===== src/rtl/core_pkg.sv =====
// Shared types and constants for the multi-cycle RV32I/RV32E core: FSM states,
// opcode/funct encodings, ALU operations and the ALU function itself.
package core_pkg;

  localparam int XLEN = 32;

  typedef enum logic [2:0] {
    S_FETCH, S_DECODE, S_EXECUTE, S_MEM, S_WB, S_TRAP
  } state_e;

  localparam logic [6:0] OP_R      = 7'b0110011;
  localparam logic [6:0] OP_I      = 7'b0010011;
  localparam logic [6:0] OP_LOAD   = 7'b0000011;
  localparam logic [6:0] OP_STORE  = 7'b0100011;
  localparam logic [6:0] OP_BRANCH = 7'b1100011;
  localparam logic [6:0] OP_JAL    = 7'b1101111;
  localparam logic [6:0] OP_SYSTEM = 7'b1110011;

  localparam logic [2:0] F3_ADD  = 3'd0;
  localparam logic [2:0] F3_SLL  = 3'd1;
  localparam logic [2:0] F3_SLT  = 3'd2;
  localparam logic [2:0] F3_SLTU = 3'd3;
  localparam logic [2:0] F3_XOR  = 3'd4;
  localparam logic [2:0] F3_SR   = 3'd5;
  localparam logic [2:0] F3_OR   = 3'd6;
  localparam logic [2:0] F3_AND  = 3'd7;
  localparam logic [2:0] F3_BEQ  = 3'd0;
  localparam logic [2:0] F3_BNE  = 3'd1;
  localparam logic [2:0] F3_W    = 3'd2;

  localparam logic [6:0] F7_BASE = 7'b0000000;
  localparam logic [6:0] F7_ALT  = 7'b0100000;

  localparam logic [31:0] INSN_ECALL  = 32'h0000_0073;
  localparam logic [31:0] INSN_EBREAK = 32'h0010_0073;

  typedef enum logic [3:0] {
    ALU_ADD, ALU_SUB, ALU_SLL, ALU_SLT, ALU_SLTU,
    ALU_XOR, ALU_SRL, ALU_SRA, ALU_OR, ALU_AND
  } alu_op_e;

  function automatic alu_op_e alu_decode(logic [2:0] f3, logic alt);
    alu_op_e op;
    case (f3)
      F3_ADD:  op = alt ? ALU_SUB : ALU_ADD;
      F3_SLL:  op = ALU_SLL;
      F3_SLT:  op = ALU_SLT;
      F3_SLTU: op = ALU_SLTU;
      F3_XOR:  op = ALU_XOR;
      F3_SR:   op = alt ? ALU_SRA : ALU_SRL;
      F3_OR:   op = ALU_OR;
      default: op = ALU_AND;
    endcase
    return op;
  endfunction

  function automatic logic [XLEN-1:0] alu_exec(alu_op_e op, logic [XLEN-1:0] x,
                                               logic [XLEN-1:0] y);
    logic [XLEN-1:0] r;
    case (op)
      ALU_SUB:  r = x - y;
      ALU_SLL:  r = x << y[4:0];
      ALU_SLT:  r = {31'b0, $signed(x) < $signed(y)};
      ALU_SLTU: r = {31'b0, x < y};
      ALU_XOR:  r = x ^ y;
      ALU_SRL:  r = x >> y[4:0];
      ALU_SRA:  r = $signed(x) >>> y[4:0];
      ALU_OR:   r = x | y;
      ALU_AND:  r = x & y;
      default:  r = x + y;
    endcase
    return r;
  endfunction

endpackage


===== src/rtl/mc_regfile.sv =====
// Architectural register file: NUM_REGS x 32, two async read ports, one
// synchronous write port; x0 always reads as zero and is never written.
module mc_regfile
  import core_pkg::*;
#(
  parameter int NUM_REGS = 32,
  parameter int AW       = 5
) (
  input  logic            clock,
  input  logic            reset,
  input  logic [AW-1:0]   raddr1,
  input  logic [AW-1:0]   raddr2,
  output logic [XLEN-1:0] rdata1,
  output logic [XLEN-1:0] rdata2,
  input  logic            we,
  input  logic [AW-1:0]   waddr,
  input  logic [XLEN-1:0] wdata
);

  logic [XLEN-1:0] regs_q [NUM_REGS];
  logic [XLEN-1:0] regs_d [NUM_REGS];

  always_comb begin
    regs_d = regs_q;
    if (we && waddr != '0) regs_d[waddr] = wdata;
  end

  always_ff @(posedge clock or posedge reset) begin
    if (reset) regs_q <= '{default: '0};
    else       regs_q <= regs_d;
  end

  assign rdata1 = (raddr1 == '0) ? '0 : regs_q[raddr1];
  assign rdata2 = (raddr2 == '0) ? '0 : regs_q[raddr2];

endmodule


===== src/rtl/multi_cycle_processor.sv =====
// Multi-cycle RV32I/RV32E-subset core on a single req/ready memory port.
// Define INSTRET_COUNTER_EN to add the retired-instruction counter output.
module multi_cycle_processor
  import core_pkg::*;
#(
  parameter logic [31:0] RESET_PC = 32'h0000_0000,
  parameter int          NUM_REGS = 32
) (
  input  logic        clock,
  input  logic        reset,
  output logic        mem_req,
  output logic        mem_we,
  output logic [31:0] mem_addr,
  output logic [31:0] mem_wdata,
  input  logic [31:0] mem_rdata,
  input  logic        mem_ready,
  output logic        halt,
  output logic        illegal
`ifdef INSTRET_COUNTER_EN
  ,
  output logic [31:0] instret
`endif
);

  localparam int  AW    = (NUM_REGS == 16) ? 4 : 5;
  localparam bit  RV32E = (NUM_REGS == 16);

  state_e          state_q, state_d;
  logic [31:0]     pc_q, pc_d, ir_q, ir_d, a_q, a_d, b_q, b_d;
  logic [31:0]     imm_q, imm_d, aluout_q, aluout_d, mdr_q, mdr_d;
  logic            illegal_q, illegal_d;

  logic [6:0]      opcode, f7;
  logic [2:0]      f3;
  logic [4:0]      rd, rs1, rs2;
  logic [31:0]     imm_sel;
  logic            legal, is_sys, use_rd, use_rs1, use_rs2, bad_idx;
  logic            is_store, is_jal, taken;
  alu_op_e         alu_op;
  logic            rf_we;
  logic [31:0]     rf_rdata1, rf_rdata2, rf_wdata;

  assign opcode   = ir_q[6:0];
  assign rd       = ir_q[11:7];
  assign f3       = ir_q[14:12];
  assign rs1      = ir_q[19:15];
  assign rs2      = ir_q[24:20];
  assign f7       = ir_q[31:25];
  assign is_store = (opcode == OP_STORE);
  assign is_jal   = (opcode == OP_JAL);
  assign taken    = (a_q == b_q) ^ f3[0];

  always_comb begin
    legal   = 1'b0;
    is_sys  = 1'b0;
    use_rd  = 1'b0;
    use_rs1 = 1'b0;
    use_rs2 = 1'b0;
    imm_sel = {{20{ir_q[31]}}, ir_q[31:20]};
    case (opcode)
      OP_R: begin
        legal   = (f7 == F7_BASE) || (f7 == F7_ALT && (f3 == F3_ADD || f3 == F3_SR));
        use_rd  = 1'b1; use_rs1 = 1'b1; use_rs2 = 1'b1;
      end
      OP_I: begin
        // shift-immediates reuse funct7 as the shift kind; only two encodings exist
        legal  = (f3 == F3_SLL) ? (f7 == F7_BASE) :
                 (f3 == F3_SR)  ? (f7 == F7_BASE || f7 == F7_ALT) : 1'b1;
        use_rd = 1'b1; use_rs1 = 1'b1;
      end
      OP_LOAD: begin
        legal  = (f3 == F3_W);
        use_rd = 1'b1; use_rs1 = 1'b1;
      end
      OP_STORE: begin
        legal   = (f3 == F3_W);
        use_rs1 = 1'b1; use_rs2 = 1'b1;
        imm_sel = {{20{ir_q[31]}}, ir_q[31:25], ir_q[11:7]};
      end
      OP_BRANCH: begin
        legal   = (f3 == F3_BEQ || f3 == F3_BNE);
        use_rs1 = 1'b1; use_rs2 = 1'b1;
        imm_sel = {{19{ir_q[31]}}, ir_q[31], ir_q[7], ir_q[30:25], ir_q[11:8], 1'b0};
      end
      OP_JAL: begin
        legal   = 1'b1;
        use_rd  = 1'b1;
        imm_sel = {{11{ir_q[31]}}, ir_q[31], ir_q[19:12], ir_q[20], ir_q[30:21], 1'b0};
      end
      OP_SYSTEM: begin
        is_sys = (ir_q == INSN_ECALL || ir_q == INSN_EBREAK);
        legal  = is_sys;
      end
      default: legal = 1'b0;
    endcase
    bad_idx = RV32E && ((use_rd && rd[4]) || (use_rs1 && rs1[4]) || (use_rs2 && rs2[4]));
  end

  always_comb begin
    if (opcode == OP_R || opcode == OP_I)
      alu_op = alu_decode(f3, ir_q[30] && (opcode == OP_R || f3 == F3_SR));
    else
      alu_op = ALU_ADD;
  end

  always_comb begin
    case (opcode)
      OP_LOAD: rf_wdata = mdr_q;
      OP_JAL:  rf_wdata = pc_q + 32'd4;
      default: rf_wdata = aluout_q;
    endcase
  end

  always_comb begin
    state_d   = state_q;
    pc_d      = pc_q;
    ir_d      = ir_q;
    a_d       = a_q;
    b_d       = b_q;
    imm_d     = imm_q;
    aluout_d  = aluout_q;
    mdr_d     = mdr_q;
    illegal_d = illegal_q;
    rf_we     = 1'b0;
    case (state_q)
      S_FETCH: begin
        if (mem_ready) begin
          ir_d    = mem_rdata;
          state_d = S_DECODE;
        end
      end
      S_DECODE: begin
        a_d   = rf_rdata1;
        b_d   = rf_rdata2;
        imm_d = imm_sel;
        if (!legal || bad_idx) begin
          illegal_d = 1'b1;
          state_d   = S_TRAP;
        end else if (is_sys) begin
          state_d   = S_TRAP;
        end else begin
          state_d   = S_EXECUTE;
        end
      end
      S_EXECUTE: begin
        aluout_d = alu_exec(alu_op, a_q, (opcode == OP_R) ? b_q : imm_q);
        case (opcode)
          OP_LOAD, OP_STORE: state_d = S_MEM;
          OP_BRANCH: begin
            pc_d    = taken ? pc_q + imm_q : pc_q + 32'd4;
            state_d = S_FETCH;
          end
          default: state_d = S_WB;
        endcase
      end
      S_MEM: begin
        if (mem_ready) begin
          if (is_store) begin
            pc_d    = pc_q + 32'd4;
            state_d = S_FETCH;
          end else begin
            mdr_d   = mem_rdata;
            state_d = S_WB;
          end
        end
      end
      S_WB: begin
        rf_we   = 1'b1;
        pc_d    = is_jal ? pc_q + imm_q : pc_q + 32'd4;
        state_d = S_FETCH;
      end
      S_TRAP:  state_d = S_TRAP;
      default: state_d = S_FETCH;
    endcase
  end

  always_ff @(posedge clock or posedge reset) begin
    if (reset) begin
      state_q   <= S_FETCH;
      pc_q      <= RESET_PC;
      ir_q      <= '0;
      a_q       <= '0;
      b_q       <= '0;
      imm_q     <= '0;
      aluout_q  <= '0;
      mdr_q     <= '0;
      illegal_q <= 1'b0;
    end else begin
      state_q   <= state_d;
      pc_q      <= pc_d;
      ir_q      <= ir_d;
      a_q       <= a_d;
      b_q       <= b_d;
      imm_q     <= imm_d;
      aluout_q  <= aluout_d;
      mdr_q     <= mdr_d;
      illegal_q <= illegal_d;
    end
  end

  // reset gates the request combinationally so an in-flight transfer dies at once
  assign mem_req   = (state_q == S_FETCH || state_q == S_MEM) && !reset;
  assign mem_we    = (state_q == S_MEM) && is_store;
  assign mem_addr  = (state_q == S_MEM) ? {aluout_q[31:2], 2'b00} : {pc_q[31:2], 2'b00};
  assign mem_wdata = b_q;
  assign halt      = (state_q == S_TRAP);
  assign illegal   = illegal_q;

  mc_regfile #(.NUM_REGS(NUM_REGS), .AW(AW)) u_rf (
    .clock  (clock),
    .reset  (reset),
    .raddr1 (rs1[AW-1:0]),
    .raddr2 (rs2[AW-1:0]),
    .rdata1 (rf_rdata1),
    .rdata2 (rf_rdata2),
    .we     (rf_we),
    .waddr  (rd[AW-1:0]),
    .wdata  (rf_wdata)
  );

`ifdef INSTRET_COUNTER_EN
  logic [31:0] instret_q, instret_d;
  logic        retire;

  assign retire = (state_q == S_WB) ||
                  (state_q == S_EXECUTE && opcode == OP_BRANCH) ||
                  (state_q == S_MEM && is_store && mem_ready);

  always_comb begin
    instret_d = instret_q;
    if (retire) instret_d = instret_q + 32'd1;
  end

  always_ff @(posedge clock or posedge reset) begin
    if (reset) instret_q <= '0;
    else       instret_q <= instret_d;
  end

  assign instret = instret_q;
`endif

endmodule


===== config.mk =====
export PLATFORM = ihp-sg13g2
export DESIGN_NAME = multi_cycle_processor
export DESIGN_NICKNAME = d
export VERILOG_FILES = /design/src/rtl/core_pkg.sv /design/src/rtl/mc_regfile.sv /design/src/rtl/multi_cycle_processor.sv
export SDC_FILE = /design/constraint.sdc
export NUM_CORES = 2
export LEC_CHECK = 0
export ABC_CLOCK_PERIOD_IN_PS = 23100
export BUFFER_PORTS_ARGS = -buffer_cell sg13g2_buf_2
export CORE_MARGIN = 20
export CORE_UTILIZATION = 42
export DETAILED_ROUTE_END_ITERATION = 10
export PLACE_DENSITY = 0.59
export SETUP_SLACK_MARGIN = 0.15
export SLEW_MARGIN = 20
export SYNTH_ARGS = -nofsm -noshare
export SYNTH_HDL_FRONTEND = slang
export SYNTH_SLANG_ARGS = --single-unit
export TNS_END_PERCENT = 10

===== constraint.sdc =====
create_clock -name clock -period 23.1 [get_ports clock]
set_input_delay 2.31 -clock clock [delete_from_list [all_inputs] [get_ports clock]]
set_output_delay 2.31 -clock clock [all_outputs]
set_load 0.01 [all_outputs]

* Yosys cells after proc, flatten, opt, wreduce, memory -nomap -nowiden
Index checks and enable logic that the tools add are counted.
** Cells by class
- $add $sub $neg :: 4
- Order comparisons :: 6
- Equal/unequal tests :: 35
- Shifts and indexed selects :: 3
- Mux-type cells :: 38
- Bitwise operators :: 9
- Reductions and logical operators :: 28
** Operators with widths (number)
- 1024-bit bitwise mux :: 1
- 32-bit two-way mux :: 14
- 32-bit binary-select mux with 5-bit select :: 2
- 32-bit one-hot mux with 9 select lines :: 1
- 32-bit demux with 5-bit select :: 1
- 32-bit one-hot mux with 3 select lines :: 1
- 32-bit adder :: 2
- 32-bit < comparator :: 2
- 32-bit one-hot mux with 2 select lines :: 1
- 20-bit one-hot mux with 3 select lines :: 1
- 32-bit by 3-bit adder with 32-bit output (second input constant) :: 1
- 32-bit AND :: 1
- 32-bit by 21-bit == test with 1-bit output (second input constant) :: 1
- 32-bit == test :: 1
- 32-bit by 7-bit == test with 1-bit output (second input constant) :: 1
- 32-bit OR :: 1
- 32-bit by 5-bit left shift with 32-bit output :: 1
- 32-bit by 5-bit right shift with 32-bit output :: 1
- 32-bit by 5-bit >>> shifter with 32-bit output :: 1
- 32-bit subtractor :: 1
- 32-bit XOR :: 1
- 4-bit one-hot mux with 7 select lines :: 1
- 7-bit by 6-bit == test with 1-bit output (second input constant) :: 3
- 7-bit == test (second input constant) :: 3
- other kinds (33) :: 79
** Storage, ports and cells
- Bits in registers :: 1241
- Input bits :: 35
- Word-level logic and storage cells :: 164

* Depth between registers and ports, before layout
- Depth in word-level cells :: 8
- Depth in mapped cells :: 29

* Modules after synthesis
Synthesis repeated with hierarchy kept, for this count alone.
** Unflattened totals
- Cell total of the unflattened synthesis :: 6426
- Area, all modules :: 137019.4 sq um
** Modules (own cells, without submodules)
- mc_regfile :: times used 1, cells an instance 3625, area each 99907.8 sq um
- multi_cycle_processor :: times used 1, cells an instance 2801, area each 37111.7 sq um

* Worst setup path after synthesis
No wires, ideal clock.
- Path kind :: input port to output port
- From :: input port reset
- To :: output port mem_req
- Arrival time :: 2.455 ns
- Required time :: 20.790 ns
- Setup slack :: 18.335 ns
- Stages on the path :: 1
- Buffers on the path :: 0
- Cells stage by stage :: nor3_1
** On the way
- Longest elaborated chain between the ends :: 2
** Ends and longest elaborated chain
- from (decl) :: RTL line multi_cycle_processor.sv:10 : input logic reset,
- 1-bit logical NOT (no source line)
- 1-bit logical AND :: RTL line multi_cycle_processor.sv:202 : assign mem_req = (state_q == S_FETCH || state_q == S_MEM) && !reset;
- to (decl) :: RTL line multi_cycle_processor.sv:11 : output logic mem_req,
Every way passes these cells.

* Worst setup path after layout
Ends and elaborated chain as after synthesis.

==> load_flow_metrics.sql <==
INSERT INTO impl_metrics (metric_group, metric, value, unit) VALUES
('route', 'route.final.wire_length', '357000', 'µm'),
('setup_path', 'worstPathRequired', '20790', 'ps'),
('synth', 'synth.yosys.seq_area_share', '0.444', ''),
('layout', 'sequential_cell_area', '59200', 'µm²'),
('setup_path', 'worst_setup_path_start_kind', 'input port', ''),
('layout', 'finalNetCount', '7968', ''),
('min_path', 'holdCritStartpoint', 'u_rf.regs_q[502]', ''),
('die', 'initial_utilization', '0.423', ''),
('setup_path', 'worst_r2r_startpoint', 'ir_q[5]', ''),
('cts', 'cts_hold_repair.buffers', '0', ''),
('cts', 'clk_transition_reported_paths', '20', 'ps'),
('setup_path', 'path_delay_family', 'buffers and inverters', ''),
('cts', 'clkLatencyLatePin', '450', 'ps'),
('cts', 'post-cts-setup-buffers', '0', ''),
('setup_path', 'worst-r2r-setup-slack', '18430', 'ps'),
('global_route', 'grt_antenna_before_repair', '3', ''),
('power_and_ir_drop', 'design_power_total', '9.37', 'mW'),
('synth', 'synth.ff_latch_count', '1209', ''),
('timing', 'timing.final.crit_share', '0.212', ''),
('cts', 'number_of_clock_buffers_inserted_by_tritoncts', '201', ''),
('synth', 'synth_simple_gate_area_frac', '0.128', ''),
('synth', 'share_of_the_synthesized_area_in_compound_gates_ao_oa_aoi_oai', '0.140', ''),
('min_path', 'holdCritPathClass', 'reg2reg', ''),
('cts', 'tritoncts_num_sinks', '1209', ''),
('placement', 'finalWeightedCongestion', '0.560', ''),
('timing', 'finalClockSkew', '37.6', 'ps'),
('cts', 'cts-root-to-sink-buffers', '4', ''),
('global_route', 'number_of_global_route_vias_before_repair', '60400', ''),
('outcome', 'violations', 'fanout limit', ''),
('cts', 'clk_root_buffer_cell', 'sg13g2_buf_16', ''),
('outcome', 'run_status', 'finished with violations', ''),
('global_route', 'grt_use_total', '0.122', ''),
('global_route', 'wire_length_of_the_first_global_routing_pass', '506000', 'µm'),
('die', 'die_x', '603', 'µm'),
('setup_path', 'rr_worst_depth', '22', ''),
('synth', 'synth_top_area_frac', '0.444', ''),
('die', 'nWellTaps', '0', ''),
('synth', 'yosys-mux-area-fraction', '0.205', ''),
('synth', 'syn-instance-count', '7514', ''),
('setup_path', 'critical_path_depth', '3', ''),
('route', 'antenna_left', '0', ''),
('layout', 'num-fill-cells', '18100', ''),
('route', 'via_count_normalized_by_instance_count', '7.82', ''),
('power_and_ir_drop', 'power_report.internal_total', '6.58', 'mW'),
('synth', 'parity_gate_share_of_the_synthesized_area_counting_xor_and_xnor_cells', '0.0175', ''),
('placement', 'dpl.hpwl', '283000', 'µm'),
('setup_path', 'crit_path_cell_trace', 'buf_2, nor3_1, buf_2', ''),
('cts', 'cts_tree', 'built', ''),
('timing', 'hold_violations', '0', ''),
('layout', 'multi_input_area', '65300', 'µm²'),
('timing', 'timing.slew.headroom', '0.459', ''),
('setup_path', 'critical_path.most_common_cell', 'sg13g2_buf_2', ''),
('route', 'detailedRoute.firstIterationViolations', '5165', ''),
('timing', 'max_fanout_violation_count', '1', ''),
('power_and_ir_drop', 'p_leak', '11500', 'nW'),
('power_and_ir_drop', 'powerDensity', '65.2', 'nW/µm²'),
('min_path', 'hold_end', 'u_rf.regs_q[502]', ''),
('timing', 'final.setup.tns', '0', 'ps'),
('synth', 'synth_top_cell_by_area', 'sg13g2_dfrbpq_1', ''),
('timing', 'tightest_slew', '1360', 'ps'),
('power_and_ir_drop', 'share_clk_of_total_power', '0.214', ''),
('synth', 'post_synth.cell_area_avg', '17.7', 'µm²'),
('layout', 'antenna_cells', '0', ''),
('power_and_ir_drop', 'power_switching', '2.78', 'mW'),
('setup_path', 'crit-reg2reg-capture', 'aluout_q[0]', ''),
('die', 'top_level_ports', '103', ''),
('route', 'num_vias', '62100', ''),
('setup_path', 'critical_path.max_stage_delay', '110', 'ps'),
('die', 'floorplan.die.height', '603', 'µm'),
('power_and_ir_drop', 'vdd_drop_max', '0.00114', 'V'),
('layout', 'area_delta_synth_final', '7.88', '%');
## synthesized netlist by cell type (all sizes together)
cell type and count:
a21o 46, a21oi 622, a221oi 116, a22oi 120
and2 56, and3 17, and4 9, buf 990
dfrbpq 1209, inv 144, mux2 356, mux4 548
nand2 1006, nand2b 95, nand3 71, nand3b 8
nand4 37, nor2 665, nor2b 52, nor3 73
nor4 30, o21ai 1035, or2 33, or3 9
or4 5, tielo 1, xnor2 110, xor2 51
## area by class of cell
| class | count | area share |
|---|---|---|
| timing repair buffer | 1205 | 0.0621 |
| clock buffer | 210 | 0.0662 |
| multi-input combinational | 5170 | 0.454 |
| inverter | 144 | 0.00548 |
| sequential | 1209 | 0.412 |
| tie | 2 | 0.000101 |
| clock inverter | 1 | 0.0000378 |
## tightest hold or removal path: stages (launching register included)
cell             delay (ps)
sg13g2_dfrbpq_1         180
sg13g2_nand2_1           40
sg13g2_o21ai_1           40
## flip-flops by register name, indices dropped and copies added (netlist names)
| name | count |
|---|---|
| a_q | 32 |
| imm_q | 21 |
| aluout_q | 32 |
| pc_q | 32 |
| mdr_q | 32 |
| state_q | 3 |
| mem_wdata | 32 |
| illegal | 1 |
| u_rf.regs_q | 992 |
| ir_q | 32 |
## through the flow
step | hold slack (ps) | area, µm² | setup WS [ps] | instances | utilization
final | 292 | 144000 | 18200 | 7941 | 0.457
after global placement | 281 | 134000 | 17980 | 7730 | 0.426
after detailed placement | 287 | 134000 | 17890 | 7730 | 0.426
after global routing | 305 | 144000 | 18160 | 7941 | 0.457
after floorplan | 270 | 133000 | 353 | 7515 | -
after CTS | 294 | 144000 | 18200 | 7941 | 0.457
## routing by layer
layer   routed length, µm  track usage
Metal2             166000        0.279
Metal3             165000        0.205
Metal4              24400      0.00974
Metal5                662     0.000166
## logic make-up after synthesis
family          after synthesis
mux                         904
buf+inv                    1134
xor+xnor                    161
other cells                   1
simple gates               2166
flops                      1209
compound gates             1939
## power by group through the flow
stage	clock, mW	sequential, mW	combinational (mW)
6_report	2.01	3.84	3.52
4_1_cts	1.99	3.83	3.46
2_1_floorplan	0	3.85	2.79
3_5_place_dp	0	3.85	3.45
3_3_place_gp	0	3.84	3.42
5_1_grt	2.08	3.88	3.72
## cells in the final DEF (no fill, tap or decap), types with 3 or more instances in the layout
| cell type | instances |
|---|---|
| sg13g2_a21o_1 | 46 |
| sg13g2_a21oi_1 | 618 |
| sg13g2_a21oi_2 | 4 |
| sg13g2_a221oi_1 | 116 |
| sg13g2_a22oi_1 | 120 |
| sg13g2_and2_1 | 55 |
| sg13g2_and3_1 | 17 |
| sg13g2_and4_1 | 9 |
| sg13g2_buf_1 | 1105 |
| sg13g2_buf_16 | 210 |
| sg13g2_buf_2 | 100 |
| sg13g2_dfrbpq_1 | 1209 |
| sg13g2_inv_1 | 143 |
| sg13g2_mux2_1 | 353 |
| sg13g2_mux2_2 | 3 |
| sg13g2_mux4_1 | 548 |
| sg13g2_nand2_1 | 1006 |
| sg13g2_nand2b_1 | 95 |
| sg13g2_nand3_1 | 71 |
| sg13g2_nand3b_1 | 8 |
| sg13g2_nand4_1 | 37 |
| sg13g2_nor2_1 | 660 |
| sg13g2_nor2_2 | 5 |
| sg13g2_nor2b_1 | 51 |
| sg13g2_nor3_1 | 69 |
| sg13g2_nor3_2 | 4 |
| sg13g2_nor4_1 | 27 |
| sg13g2_nor4_2 | 3 |
| sg13g2_o21ai_1 | 1035 |
| sg13g2_or2_1 | 33 |
| sg13g2_or3_1 | 9 |
| sg13g2_or4_1 | 5 |
| sg13g2_xnor2_1 | 110 |
| sg13g2_xor2_1 | 51 |
## worst max-delay path by stage
| stage | from | endpoint | slack (ps) |
|---|---|---|---|
| finish | reset | mem_req | 18200 |
| global route | reset | mem_req | 18160 |
| CTS | reset | mem_req | 18200 |
| detailed placement | reset | u_rf.regs_q[204] | 17890 |
| global placement | reset | u_rf.regs_q[268] | 17980 |
| floorplan | reset | a_q[0] | 350 |
No activity file was read; power rests on OpenSTA's default activity.
